[src/rtl/mips_divider.sv]
// Multi-cycle 32-bit restoring divider for DIV/DIVU.
// Quotient is returned on Lo and remainder on Hi, with a one-cycle validOut pulse.
// The divider works on operand magnitudes, and a final cycle applies the sign fixup.
module mips_divider #(
  parameter int WIDTH = 32
) (
  input  logic             clk,
  input  logic             reset,
  input  logic             validIn,
  input  logic             sign,
  input  logic [WIDTH-1:0] SrcA,
  input  logic [WIDTH-1:0] SrcB,
  output logic             validOut,
  output logic [WIDTH-1:0] Hi,
  output logic [WIDTH-1:0] Lo,
  output logic             busy
);

  localparam int CW = $clog2(WIDTH);
  localparam logic [CW-1:0] LAST = CW'(WIDTH - 1);

  typedef enum logic [1:0] {IDLE, DIV, FIX, DONE} state_t;

  state_t           state;
  logic [CW-1:0]    cnt;
  logic [WIDTH-1:0] rem;    // partial remainder
  logic [WIDTH-1:0] dvd;    // dividend bits shift out the top; quotient bits shift in at the bottom
  logic [WIDTH-1:0] dsr;    // divisor magnitude
  logic [WIDTH-1:0] a_cap;  // raw dividend, returned on Hi for divide-by-zero
  logic             sgn, a_neg, b_neg, dz;

  // One restoring step: bring in the next dividend bit, then try to subtract.
  // The shifted remainder is always below 2*divisor, so WIDTH+1 bits hold it.
  // In that case the top bit of the difference is exactly the borrow.
  logic [WIDTH:0]   rem_sh, trial;
  assign rem_sh = {rem, dvd[WIDTH-1]};
  assign trial  = rem_sh - {1'b0, dsr};

  // Sign fixup: quotient truncates toward zero; remainder follows the dividend.
  logic [WIDTH-1:0] q_fix, r_fix;
  assign q_fix = (sgn && (a_neg ^ b_neg)) ? (~dvd + 1'b1) : dvd;
  assign r_fix = (sgn && a_neg) ? (~rem + 1'b1) : rem;

  // Control FSM, datapath and registered outputs.
  always_ff @(posedge clk or posedge reset) begin
    if (reset) begin
      state    <= IDLE;
      cnt      <= '0;
      rem      <= '0;
      dvd      <= '0;
      dsr      <= '0;
      a_cap    <= '0;
      sgn      <= 1'b0;
      a_neg    <= 1'b0;
      b_neg    <= 1'b0;
      dz       <= 1'b0;
      validOut <= 1'b0;
      busy     <= 1'b0;
      Hi       <= '0;
      Lo       <= '0;
    end else begin
      validOut <= 1'b0;
      case (state)
        IDLE: begin
          if (validIn) begin
            sgn   <= sign;
            a_neg <= SrcA[WIDTH-1];
            b_neg <= SrcB[WIDTH-1];
            dz    <= (SrcB == '0);
            a_cap <= SrcA;
            dvd   <= (sign && SrcA[WIDTH-1]) ? (~SrcA + 1'b1) : SrcA;
            dsr   <= (sign && SrcB[WIDTH-1]) ? (~SrcB + 1'b1) : SrcB;
            rem   <= '0;
            cnt   <= '0;
            busy  <= 1'b1;
            state <= DIV;
          end
        end
        DIV: begin
          if (!validIn) begin
            busy  <= 1'b0;
            state <= IDLE;
          end else begin
            rem <= trial[WIDTH] ? rem_sh[WIDTH-1:0] : trial[WIDTH-1:0];
            dvd <= {dvd[WIDTH-2:0], ~trial[WIDTH]};
            cnt <= cnt + 1'b1;
            if (cnt == LAST) state <= FIX;
          end
        end
        FIX: begin
          busy <= 1'b0;
          if (!validIn) begin
            state <= IDLE;
          end else begin
            Lo       <= dz ? '1 : q_fix;
            Hi       <= dz ? a_cap : r_fix;
            validOut <= 1'b1;
            state    <= DONE;
          end
        end
        default: begin
          // DONE: validIn is ignored; always return to IDLE
          state <= IDLE;
        end
      endcase
    end
  end

endmodule

[config.mk]
export PLATFORM = ihp-sg13g2
export DESIGN_NAME = mips_divider
export DESIGN_NICKNAME = d
export VERILOG_FILES = /design/src/rtl/mips_divider.sv
export SDC_FILE = /design/constraint.sdc
export NUM_CORES = 1
export LEC_CHECK = 0
export BUFFER_PORTS_ARGS = -buffer_cell sg13g2_buf_2
export CORE_ASPECT_RATIO = 1.1
export CORE_MARGIN = 25
export CORE_UTILIZATION = 35
export DETAILED_ROUTE_END_ITERATION = 7
export HOLD_SLACK_MARGIN = 0.03
export PLACE_DENSITY = 0.56
export SKIP_CTS_REPAIR_TIMING = 1
export SLEW_MARGIN = 20
export SYNTH_ARGS = -nofsm -noshare
export SYNTH_HDL_FRONTEND = slang
export SYNTH_SLANG_ARGS = --single-unit
[constraint.sdc]
create_clock -name clk -period 8.7 [get_ports clk]
set_input_delay 1.305 -clock clk [delete_from_list [all_inputs] [get_ports clk]]
set_output_delay 1.305 -clock clk [all_outputs]
set_load 0.1 [all_outputs]
======== Yosys cells after proc, flatten, opt, wreduce, memory -nomap -nowiden ========
Index checks and enable logic that the tools add are counted.
word-level totals
  output and inout bits ................... 66
  word-level logic and storage cells ...... 72
  register bits ........................... 205
  bits of input ports ..................... 68
operators by class
  muxes and demuxes ....................... 26
  bitwise logic cells ..................... 6
  add/sub/neg operators ................... 6
  equality and inequality tests ........... 7
  reductions and logical operators ........ 13
operators by type and width
  kind                                                              count
  32-bit 2-to-1 mux                                                 11
  32-bit by 1-bit adder with 32-bit output (second input constant)  4
  32-bit inverter                                                   4
  32-bit one-hot mux with 2 select lines                            2
  33-bit by 32-bit subtractor with 33-bit output                    1
  32-bit zero test                                                  1
  5-bit 2-to-1 mux                                                  2
  5-bit one-hot mux with 2 select lines                             1
  2-bit 2-to-1 mux                                                  4
  2-bit inequality test (second input constant)                     3
  2-bit one-hot mux with 3 select lines                             1
  2-bit AND reduction                                               3
  3-bit AND reduction                                               2
  5-bit by 1-bit adder with 5-bit output (second input constant)    1
  5-bit == test (second input constant)                             1
  1-bit logical AND                                                 4
  1-bit 2-to-1 mux                                                  4
  3-bit inequality test (second input constant)                     1
  1-bit one-hot mux with 3 select lines                             1
  3-bit nonzero test                                                1
  2-bit by 1-bit == test with 1-bit output (second input constant)  1
  2-bit == test (second input constant)                             1
  2-bit zero test                                                   1
  2-bit nonzero test                                                1
  other kinds (2)                                                   2

======== Longest topological paths before layout ========
Gate-level depths: netlist of run 1.
  word-level depth ........................ 5
  depth in mapped cells ................... 16
  gate-level depth less buffers ........... 11

======== Least setup slack after synthesis of run 1 ========
No wires, ideal clock.
  path type ............................... input-to-reg
  from .................................... in SrcB[0]
  to ...................................... reg dsr[31]
  stages on the path ...................... 13
  required time ........................... 8.572 ns
  arrival time ............................ 3.047 ns
  path slack .............................. 5.525 ns
  cells stage by stage .................... or3_1 > buf_1 > nor4_1 > and4_1 > nand2b_1 > or4_1 > or4_1 > buf_1 > nor4_1 > nand2_1 > nor2_1 > o21ai_1 > o21ai_1
between the ends
  cells in the longest elaborated chain, start to end .. 3
RTL lines
  element                                   line  text
  from (decl)                               12    input logic [WIDTH-1:0] SrcB,
  32-bit inverter                           72    dsr <= (sign && SrcB[WIDTH-1]) ? (~SrcB + 1'b1) : SrcB;
  32-bit by 1-bit adder with 32-bit output  72
  32-bit 2-to-1 mux                         72
  to (signal assigned)                      72
  to (decl)                                 28    logic [WIDTH-1:0] dsr;
No other way between the ends.
A chain may end at the register's enable or synchronous reset.

======== Worst setup path after layout of run 1 ========
  from .................................... in SrcB[0]
  to ...................................... reg dsr[29]
The elaborated chain is that of the path after synthesis.

==> results by group, run 1 <==
Die
  – Die width: 299.8 um
  – Initial cell density of the core: a little over a third
  – Die height: ~320 um
  – Core Area: 0.06780 mm2
  – Tap cells: 0
  – Std cell rows: 72
  – I/O Pins: 134
  – Die area: 0.09739 mm2

Setup path
  – CP Launch Type: input pin
  – R2R Setup Slk: ~5.8 ns
  – Worst EP arrival: roughly 3.5 ns
  – Crit path max fanout: 5
  – Worst EP required: ~8.9 ns
  – Kind of critical path: in2reg
  – Endpoint class of the critical path: flip-flop

Power
  – VDD IR-drop max: between 1 and 1.5 mV
  – Lkg Pwr: between 2000 and 3000 nW
  – PD cells: between 100 and 150 mW/mm2

Route
  – Initial DRT Pass Iterations: 4
  – DR WL Metal4: between 1000 and 1500 um
  – Initial drt markers: 497
  – Routed length on Metal3: 24,520 um
  – Detailed-route via count: between 10,000 and 15,000
  – Routed WL: about 54,000 um
  – Wire length on Metal2: between 20,000 and 30,000 um
  – Routed Antenna Nets: 0
  – Drt wl/cell: about 30 um
  – Highest Signal Layer: Metal4
  – Via density: about 6.3
  – Drt drc: 0

Yosys
  – Sequential fraction of the synthesis area: 41.59%
  – Synthesized area: between 0.02 and 0.025 mm2
  – Synthesis-stage register bit count: ~200
  – Synth area leaders: dfrbpq_1 42%, o21ai_1 7.4%, xnor2_1 6.2%
  – Most instantiated cells after synthesis: 204 x dfrbpq_1, 197 x o21ai_1, 178 x nand2_1, 124 x nor2_1, 115 x buf_1
  – Top cell type's share of synthesized area: roughly two fifths
  – Synth Flop Type: dfrbpq_1
  – Cells after Synth: approximately 1,600
  – Unique masters post-synth: 35
  – Post-Syn Nets: approximately 1,700
  – Ys Warns: 1
  – Synth area leader: dfrbpq_1
  – Most common cell in the netlist: dfrbpq_1
  – Syn Area/Cell: 14.57 um2

Global routing
  – Largest net degree at the start of global routing: 9
  – GRT Residual Overflow: 0
  – Vias in the first global route: roughly 12,000
  – Gr usage total: approximately 7.2%
  – First-pass GRT wire length: roughly 82,000 um
  – Initial antenna violation count: 0

Cells and area
  – Post-layout nets: roughly 1,900
  – Filler cell count: approximately 4,400
  – Area Overhead vs Synth: 9.937%
  – N_diodes: 0
  – Multi-input gate area: ~0.012 mm2
  – Final instance area: ~0.026 mm2
  – Fraction of layout cells with a size suffix above 1: approximately a tenth
  – Filler-free cell count of the finished design: roughly 1,800
  – Register area: approximately 0.01 mm2

STA
  – Final Setup Violations: 0
  – Fmax: 0.2995 GHz
  – Worst Tran Pin Value: between 0.4 and 0.5 ns
  – Hold Vio Cnt, Final: 0
  – Final worst path period need: 3.339 ns
  – RSZ-0062 raised after global routing: false
  – Fin. max-slew vios: 0
  – Final period utilization: about two fifths
  – Slew margin rel.: around four fifths
  – Max-fanout violation count: 0
  – Setup Skew: between 0.015 and 0.02 ns
  – Sum Neg Setup Slack: 0 ns

Clock tree
  – CTS root buf: buf_8
  – CTS H-tree depth: 2
  – Max clock buf depth: 3
  – CTS buffer count: 31
  – CTS clk-pin slew, worst paths: 0.03 ns
  – Sink Count: 204
  – Latest clock arrival within the worst-skew pair: roughly 0.32 ns
  – TritonCTS clock tree: done

Placement
  – Placed inst area: 0.02502 mm2
  – GPL Wtd Cong: slightly above 0.5
  – Port Buffers: 133
  – Dpl cells: approximately 1,800
  – Estimated wirelength of the detail-placed design: 44,250 um

Min path
  – Hold Path Class: reg2reg

Run status
  – Status: finished clean

Job
  – Max Cap Viol: 0
## cell families (layout without fill, tap and decap cells)
group                     count (synthesis)  after routing  share of synthesized area [%]
AOI/OAI and AO/OA                       383            383                          15.34
muxes                                    49             49                          3.700
DFF                                     204            204                          41.59
buffers and inverters                   255            427                          7.967
xor gates and xnor gates                151            151                          9.122
and+or+nand+nor                         607            607                          22.28
## placed cells by master, fill, tap and decap left out, types with 24 or more instances in the layout
master,count
dfrbpq_1,204
inv_1,105
nand2_1,178
nor3_1,46
buf_2,133
buf_16,28
xor2_1,49
o21ai_1,197
xnor2_1,102
a22oi_1,56
nor2b_1,36
mux2_1,49
a21oi_1,105
nand3_1,43
buf_1,152
nand2b_1,45
nor2_1,124
nand4_1,24
## stage by stage
step	hold slack (ns)	util, %	setup slack, ns	total power [mW]
floorplan	0.2616	-	3.730	2.198
CTS	0.2834	38.96	5.309	3.170
detailed placement	0.2752	36.90	4.972	2.373
global placement	0.2707	36.90	5.020	2.354
finish	0.2796	38.96	5.361	3.161
global route	0.2910	38.96	5.119	3.319
## registers in the layout (all words and copies together), names as in the netlist
register and cells:
Hi 32, dvd 32, b_neg 1, sgn 1, dz 1, Lo 32, cnt 5, a_cap 32
busy 1, validOut 1, rem 32, state 2, dsr 32
## final timing paths
path,start,cells after the start,end
hold reg to reg,Hi[14],2,Hi[14]
max in group asynchronous,reset,7,busy
min in group asynchronous,reset,2,Hi[22]
hold / removal,Hi[14],2,Hi[14]
setup reg to reg,rem[17],14,rem[9]
setup / recovery,SrcB[0],11,dsr[29]
## report_power, final
part / internal (mW) / switching (mW)
sequential: 1.40 / 0.104
clock: 0.508 / 0.288
combinational: 0.351 / 0.505
## worst max-delay path, cell delays in order
cell and delay, ns:
buf_2 0.07, or3_1 0.20, nor4_1 0.30, and4_1 0.25
nand2b_1 0.10, or4_1 0.25, or4_1 0.25, nor4_1 0.42
a21oi_1 0.17, xnor2_1 0.13, o21ai_1 0.09
## metal layers
layer   vias to the layer above  track usage [%]
Metal5                        -                0
Metal4                        0           0.1999
Metal3                      167            11.76
Metal2                     5300            17.19
Metal1                     6054                -
## final cells by class
cell class / count / area share [%]
Multi-Input combinational cell: 1190 / 45.89
Sequential cell: 204 / 37.83
Timing Repair Buffer: 285 / 8.743
Clock buffer: 33 / 5.254
Inverter: 108 / 2.246
Clock inverter: 1 / 0.04121
Power figures use the tool's default switching activity.
==> run 2, diff against run 1 <==
clock period = 3.2 ns   (was 8.7 ns; I/O delays follow)
==> run 2 against run 1 <==
Against the previous run:
- register-to-register slack worse by 5.2 ns
- clock skew grew 0.0024 ns
- first-iteration DRC count increased by 29%
- clock power rose to 2.7 times the previous value
- largest cell class unchanged
- final cell count grew 0.55%
- non-clock buffer count rose by 10
- sequential share of layout area is 0.12 points lower
- setup slack got worse by 4.8 ns
- largest power group unchanged
- wire length rose by 3.0%
==> results by group, run 2 (synthesis results as in run 1) <==
Run status
  – Status: finished clean

Global routing
  – First-pass GRT wire length: 84,100 um (+2.4%)
  – GRT Residual Overflow: 0 (unchanged)
  – Largest net degree at the start of global routing: 9 (unchanged)
  – Vias in the first global route: 12,025 (+1.4%)
  – Initial antenna violation count: 0 (unchanged)
  – Gr usage total: 7.348% (+0.19 points)

STA
  – Final worst path period need: 2.632 ns
  – Final period utilization: between 80% and 90%
  – Max-fanout violation count: 0 (unchanged)
  – Sum Neg Setup Slack: 0 ns (unchanged)
  – Setup Skew: 0.01771 ns (+0.002368 ns)
  – Fmax: between 0.3 and 0.4 GHz
  – Worst Tran Pin Value: 0.4366 ns (-0.03588 ns)
  – Slew margin rel.: 82.59% (+1.4 points)
  – Fin. max-slew vios: 0 (unchanged)
  – RSZ-0062 raised after global routing: false
  – PnR worst setup slack: 0.5684 ns (-4.793 ns)
  – Final Setup Violations: 0 (unchanged)
  – Hold Vio Cnt, Final: 0 (unchanged)

Placement
  – Placed inst area: 0.02510 mm2 (+0.33%)
  – Setup Slack @ Placement: 0.5317 ns (-4.440 ns)
  – GPL Wtd Cong: 0.5186 (-0.19%)
  – Port Buffers: 133 (unchanged)
  – Estimated wirelength of the detail-placed design: 45,370 um (+2.5%)

Clock tree
  – CTS clk-pin slew, worst paths: 0.03 ns (about the same)
  – CTS root buf: buf_8
  – TritonCTS clock tree: done
  – Max clock buf depth: 3 (unchanged)
  – Latest clock arrival within the worst-skew pair: 0.32 ns (about the same)
  – CTS buffer count: 31 (unchanged)
  – CTS H-tree depth: 2 (unchanged)
  – Sink Count: 204 (unchanged)

Die
  – Std cell rows: 72 (unchanged)
  – Die area: 0.09739 mm2 (unchanged)
  – Initial cell density of the core: 35.44% (unchanged)
  – Tap cells: 0 (unchanged)
  – Die width: 299.8 um (unchanged)
  – Die height: 324.8 um (unchanged)
  – Core Area: 0.06780 mm2 (unchanged)
  – I/O Pins: 134 (unchanged)

Cells and area
  – Area Overhead vs Synth: 10.28%
  – Fraction of layout cells with a size suffix above 1: 10.05% (+0.055 points)
  – Register area: 0.009994 mm2 (unchanged)
  – Multi-input gate area: 0.01212 mm2 (unchanged)
  – Commonest non-fill, non-tap cell in the layout: dfrbpq_1
  – Most frequent cells in the layout: 204 x dfrbpq_1, 197 x o21ai_1, 178 x nand2_1, 161 x buf_1, 133 x buf_2
  – Post-layout nets: 1,898 (+0.53%)
  – Filler cell count: 4,324 (-0.62%)
  – Final instance area: 0.02650 mm2 (+0.31%)
  – Final Core Density: 39.08% (+0.12 points)
  – N_diodes: 0 (unchanged)

Setup path
  – Kind of critical path: reg2reg
  – Worst EP arrival: 2.83 ns (-0.69 ns)
  – CP Launch Type: flip-flop
  – Worst EP required: 3.40 ns (-5.49 ns)
  – Crit path max fanout: 8 (+3)
  – Endpoint class of the critical path: flip-flop

Route
  – Detailed-route via count: 11,842 (+2.8%)
  – Initial drt markers: 639 (+29%)
  – Drt wl/cell: 30.55 um (+2.4%)
  – Routed Antenna Nets: 0 (unchanged)
  – Via density: 6.468 (+2.2%)
  – Initial DRT Pass Iterations: 5 (+1)
  – Routed WL: 55,940 um (+3.0%)
  – Drt drc: 0 (unchanged)

Power
  – PD cells: 326.6 mW/mm2 (+170%)
  – VDD IR-drop max: 9.194 mV (+620%)
  – Lkg Pwr: 2703 nW (about the same)

Min path
  – Hold Path Class: reg2reg

Job
  – Max Cap Viol: 0 (unchanged)
==> run 2: changes by cell type in the layout (fill, tap and decap cells not counted), sizes merged <==
| cell | delta |
|---|---|
| buf | +10 |
==> run 2: stage by stage <==
stage	cells	total power [mW]	hold WS, ns
after floorplan	1649	5.953	0.2616
after global placement	1797	6.456	0.2744
after detailed placement	1797	6.496	0.2751
after CTS	1831	8.669	0.2832
after global routing	1831	9.080	0.2961
final	1831	8.654	0.2810
==> run 2: path summary, 6_finish.rpt <==
| kind | start | to | slack (ns) | cells past startpoint |
|---|---|---|---|---|
| max reg2reg | dsr[5] | rem[26] | 0.57 | 12 |
| max | dsr[5] | rem[26] | 0.57 | 12 |
| min reg2reg | Hi[1] | Hi[1] | 0.28 | 2 |
| min in group asynchronous | reset | a_cap[20] | 0.62 | 3 |
| max in group asynchronous | reset | dvd[14] | 1.91 | 5 |
| min | Hi[1] | Hi[1] | 0.28 | 2 |
==> run 2: layer usage <==
metal / track usage, % / wire [um]
Metal5: 0 / 0
Metal3: 12.08 / 25410
Metal2: 17.64 / 28430
Metal4: 0.1955 / 2104
==> run 2: cell type report <==
type,count,share of cell area (%)
clock buffer,33,5.238
multi-input combinational,1190,45.74
clock inverter,1,0.04108
timing repair buffer,295,9.017
sequential,204,37.71
inverter,108,2.246
==> run 2: worst max-delay path, stage by stage (launching register included) <==
cell and delay, ns:
dfrbpq_1 0.24, nand2b_1 0.11, a221oi_1 0.16, a21oi_1 0.11
a22oi_1 0.21, a21oi_1 0.19, or4_1 0.26, a21o_1 0.16
nor4_1 0.24, or4_1 0.29, buf_1 0.26, mux2_1 0.21
nand2b_1 0.08
==> run 2: report_power, final <==
group	internal, mW	switching, mW	total, mW
registers	3.81	0.257	4.07
clock network	1.38	0.792	2.18
logic	0.965	1.44	2.41
total	6.16	2.49	8.65
==> run 3, diff against run 2 <==
PLACE_DENSITY = 0.58   (was 0.56)
clock period = 2.2 ns   (was 3.2 ns; I/O delays follow)
==> run 3 against run 2 <==
Against the previous run:
- sequential share of layout area decreased by 1.5 points
- highest routed layer unchanged
- maximum frequency increased by 23%
- final cell count is 6.1% higher
- die area did not move
==> results by group, run 3 (synthesis results as in run 1) <==
Clock tree
  – CTS clk-pin slew, worst paths: 0.03 ns (about the same)
  – Max clock buf depth: 3 (unchanged)
  – Sink Count: 204 (unchanged)
  – TritonCTS clock tree: done
  – Latest clock arrival within the worst-skew pair: 0.31 ns (about the same)
  – CTS H-tree depth: 2 (unchanged)
  – CTS buffer count: 31 (unchanged)
  – CTS root buf: buf_8

Placement
  – Estimated wirelength of the detail-placed design: 46,070 um (+1.5%)
  – Port Buffers: 133 (unchanged)
  – Dpl cells: 1,896 (+5.5%)
  – Placed inst area: 0.02598 mm2 (+3.5%)
  – GPL Wtd Cong: 0.5221 (+0.67%)

STA
  – Hold Vio Cnt, Final: 0 (unchanged)
  – Worst Tran Pin Value: 0.3654 ns (-0.07123 ns)
  – Worst hold margin: 0.2147 ns (-0.06633 ns)
  – Fin. max-slew vios: 0 (unchanged)
  – Final Setup Violations: 0 (unchanged)
  – RSZ-0062 raised after global routing: true
  – Setup Skew: 0.01755 ns (-0.0001630 ns)
  – Final period utilization: 97.29% (+15 points)
  – Max-fanout violation count: 0 (unchanged)
  – Fmax: 0.4672 GHz (+23%)
  – Final worst path period need: 2.140 ns (-0.4912 ns)
  – Slew margin rel.: 85.43% (+2.8 points)

Route
  – Via density: 6.289 (-2.8%)
  – Drt wl/cell: 29.07 um (-4.9%)
  – Initial DRT Pass Iterations: 5 (unchanged)
  – Initial drt markers: 640 (+0.16%)
  – Routed WL: 56,450 um (+0.90%)
  – Routed Antenna Nets: 0 (unchanged)
  – Detailed-route via count: 12,214 (+3.1%)
  – Drt drc: 0 (unchanged)

Die
  – Die area: 0.09739 mm2 (unchanged)
  – Tap cells: 0 (unchanged)
  – Initial cell density of the core: 35.44% (unchanged)
  – Core Area: 0.06780 mm2 (unchanged)
  – Die height: 324.8 um (unchanged)
  – Std cell rows: 72 (unchanged)
  – I/O Pins: 134 (unchanged)
  – Die width: 299.8 um (unchanged)

Global routing
  – Gr usage total: 7.439% (+0.090 points)
  – Vias in the first global route: 12,414 (+3.2%)
  – First-pass GRT wire length: 85,550 um (+1.7%)
  – GRT Residual Overflow: 0 (unchanged)
  – Largest net degree at the start of global routing: 9 (unchanged)
  – Initial antenna violation count: 0 (unchanged)

Cells and area
  – Filler cell count: 4,290 (-0.79%)
  – Area Overhead vs Synth: 15.01%
  – Final instance area: 0.02764 mm2 (+4.3%)
  – Fraction of layout cells with a size suffix above 1: 12.05% (+2.0 points)
  – Most frequent cells in the layout: 243 x buf_1, 198 x dfrbpq_1, 197 x o21ai_1, 177 x nand2_1, 152 x buf_2
  – Filler-free cell count of the finished design: 1,942 (+6.1%)
  – Commonest non-fill, non-tap cell in the layout: buf_1
  – Post-layout nets: 2,009 (+5.8%)
  – N_diodes: 0 (unchanged)

Setup path
  – R2R Setup Slk: 0.06 ns (-0.51 ns)
  – Worst EP required: 2.39 ns (-1.01 ns)
  – Worst EP arrival: 2.33 ns (-0.50 ns)
  – Critical path's largest stage delay: 0.23 ns (-0.06 ns)
  – R2R Path End: rem[17]
  – Kind of critical path: reg2reg
  – Crit-path slowest cell: or4_1
  – RR Startpoint: rem[11]
  – CP Launch Type: flip-flop
  – Crit path max fanout: 7 (-1)
  – Worst R2R Path Depth: 15 (+3)
  – Endpoint class of the critical path: flip-flop
  – CP Capture Point: rem[17]
  – CP Launch Point: rem[11]
  – CP Cell Sequence: buf_2 > nor2b_1 > o21ai_1 > o21ai_1 > nand4_1 > o21ai_1 > buf_2 > or4_1 > a21o_1 > nor4_2 > or4_1 > buf_8 > buf_16 > or4_1 > nand4_1

Power
  – PD cells: 469.7 mW/mm2 (+44%)
  – Lkg Pwr: 2648 nW (-2.0%)
  – VDD IR-drop max: 10.59 mV (+15%)

Min path
  – Hold Path Class: in2reg
  – Worst Hold Depth: 2 (unchanged)

Run status
  – Status: finished clean

Job
  – Max Cap Viol: 0 (unchanged)
[run 3: how the worst min path moves through the flow]
stage / startpoint / endpoint / slack (ns)
after global routing: validIn / state[1] / 0.19
final: validIn / state[1] / 0.21
after detailed placement: Hi[18] / Hi[18] / 0.28
after global placement: Hi[10] / Hi[10] / 0.27
after CTS: validIn / state[1] / 0.19
after floorplan: a_cap[17] / a_cap[17] / 0.26
[run 3: final cells by class]
type,instances,area (um2),area share [%]
Clock buffer,33,1388,5.022
Clock inverter,1,10.89,0.03939
Inverter,108,598.8,2.166
Multi-Input combinational cell,1190,12210,44.17
Sequential cell,204,10000,36.20
Timing Repair Buffer,406,3427,12.40
[run 3: report_power, final]
part / internal [mW] / switching [mW]
combinational: 1.73 / 2.26
clock: 2.01 / 1.14
sequential: 5.55 / 0.297
[run 3: per-layer routing]
layer	global-route usage, %	up-vias	routed length (um)
Metal1	-	6305	-
Metal2	18.14	5636	29580
Metal3	12.03	273	25190
Metal4	0.1608	0	1678
Metal5	0	-	0
[run 3: critical path: cells and delay by family (launching register included)]
kind / cells / cell delay (ns)
and+or+nand+nor: 7 / 0.91
DFF: 1 / 0.21
buffers and inverters: 4 / 0.43
AOI/OAI and AO/OA: 4 / 0.45
[run 3: metrics by stage]
step / worst slack [ns] / util [%] / TNS, ns / power, mW
after floorplan: 0.00008771 / - / 0 / 8.643
after global placement: -0.05773 / 38.31 / -0.08645 / 9.609
after detailed placement: -0.07153 / 38.31 / -0.1191 / 9.702
after CTS: -0.01586 / 40.37 / -0.02761 / 12.85
after global routing: -0.09555 / 40.76 / -1.583 / 13.62
final: 0.05965 / 40.76 / 0 / 12.98
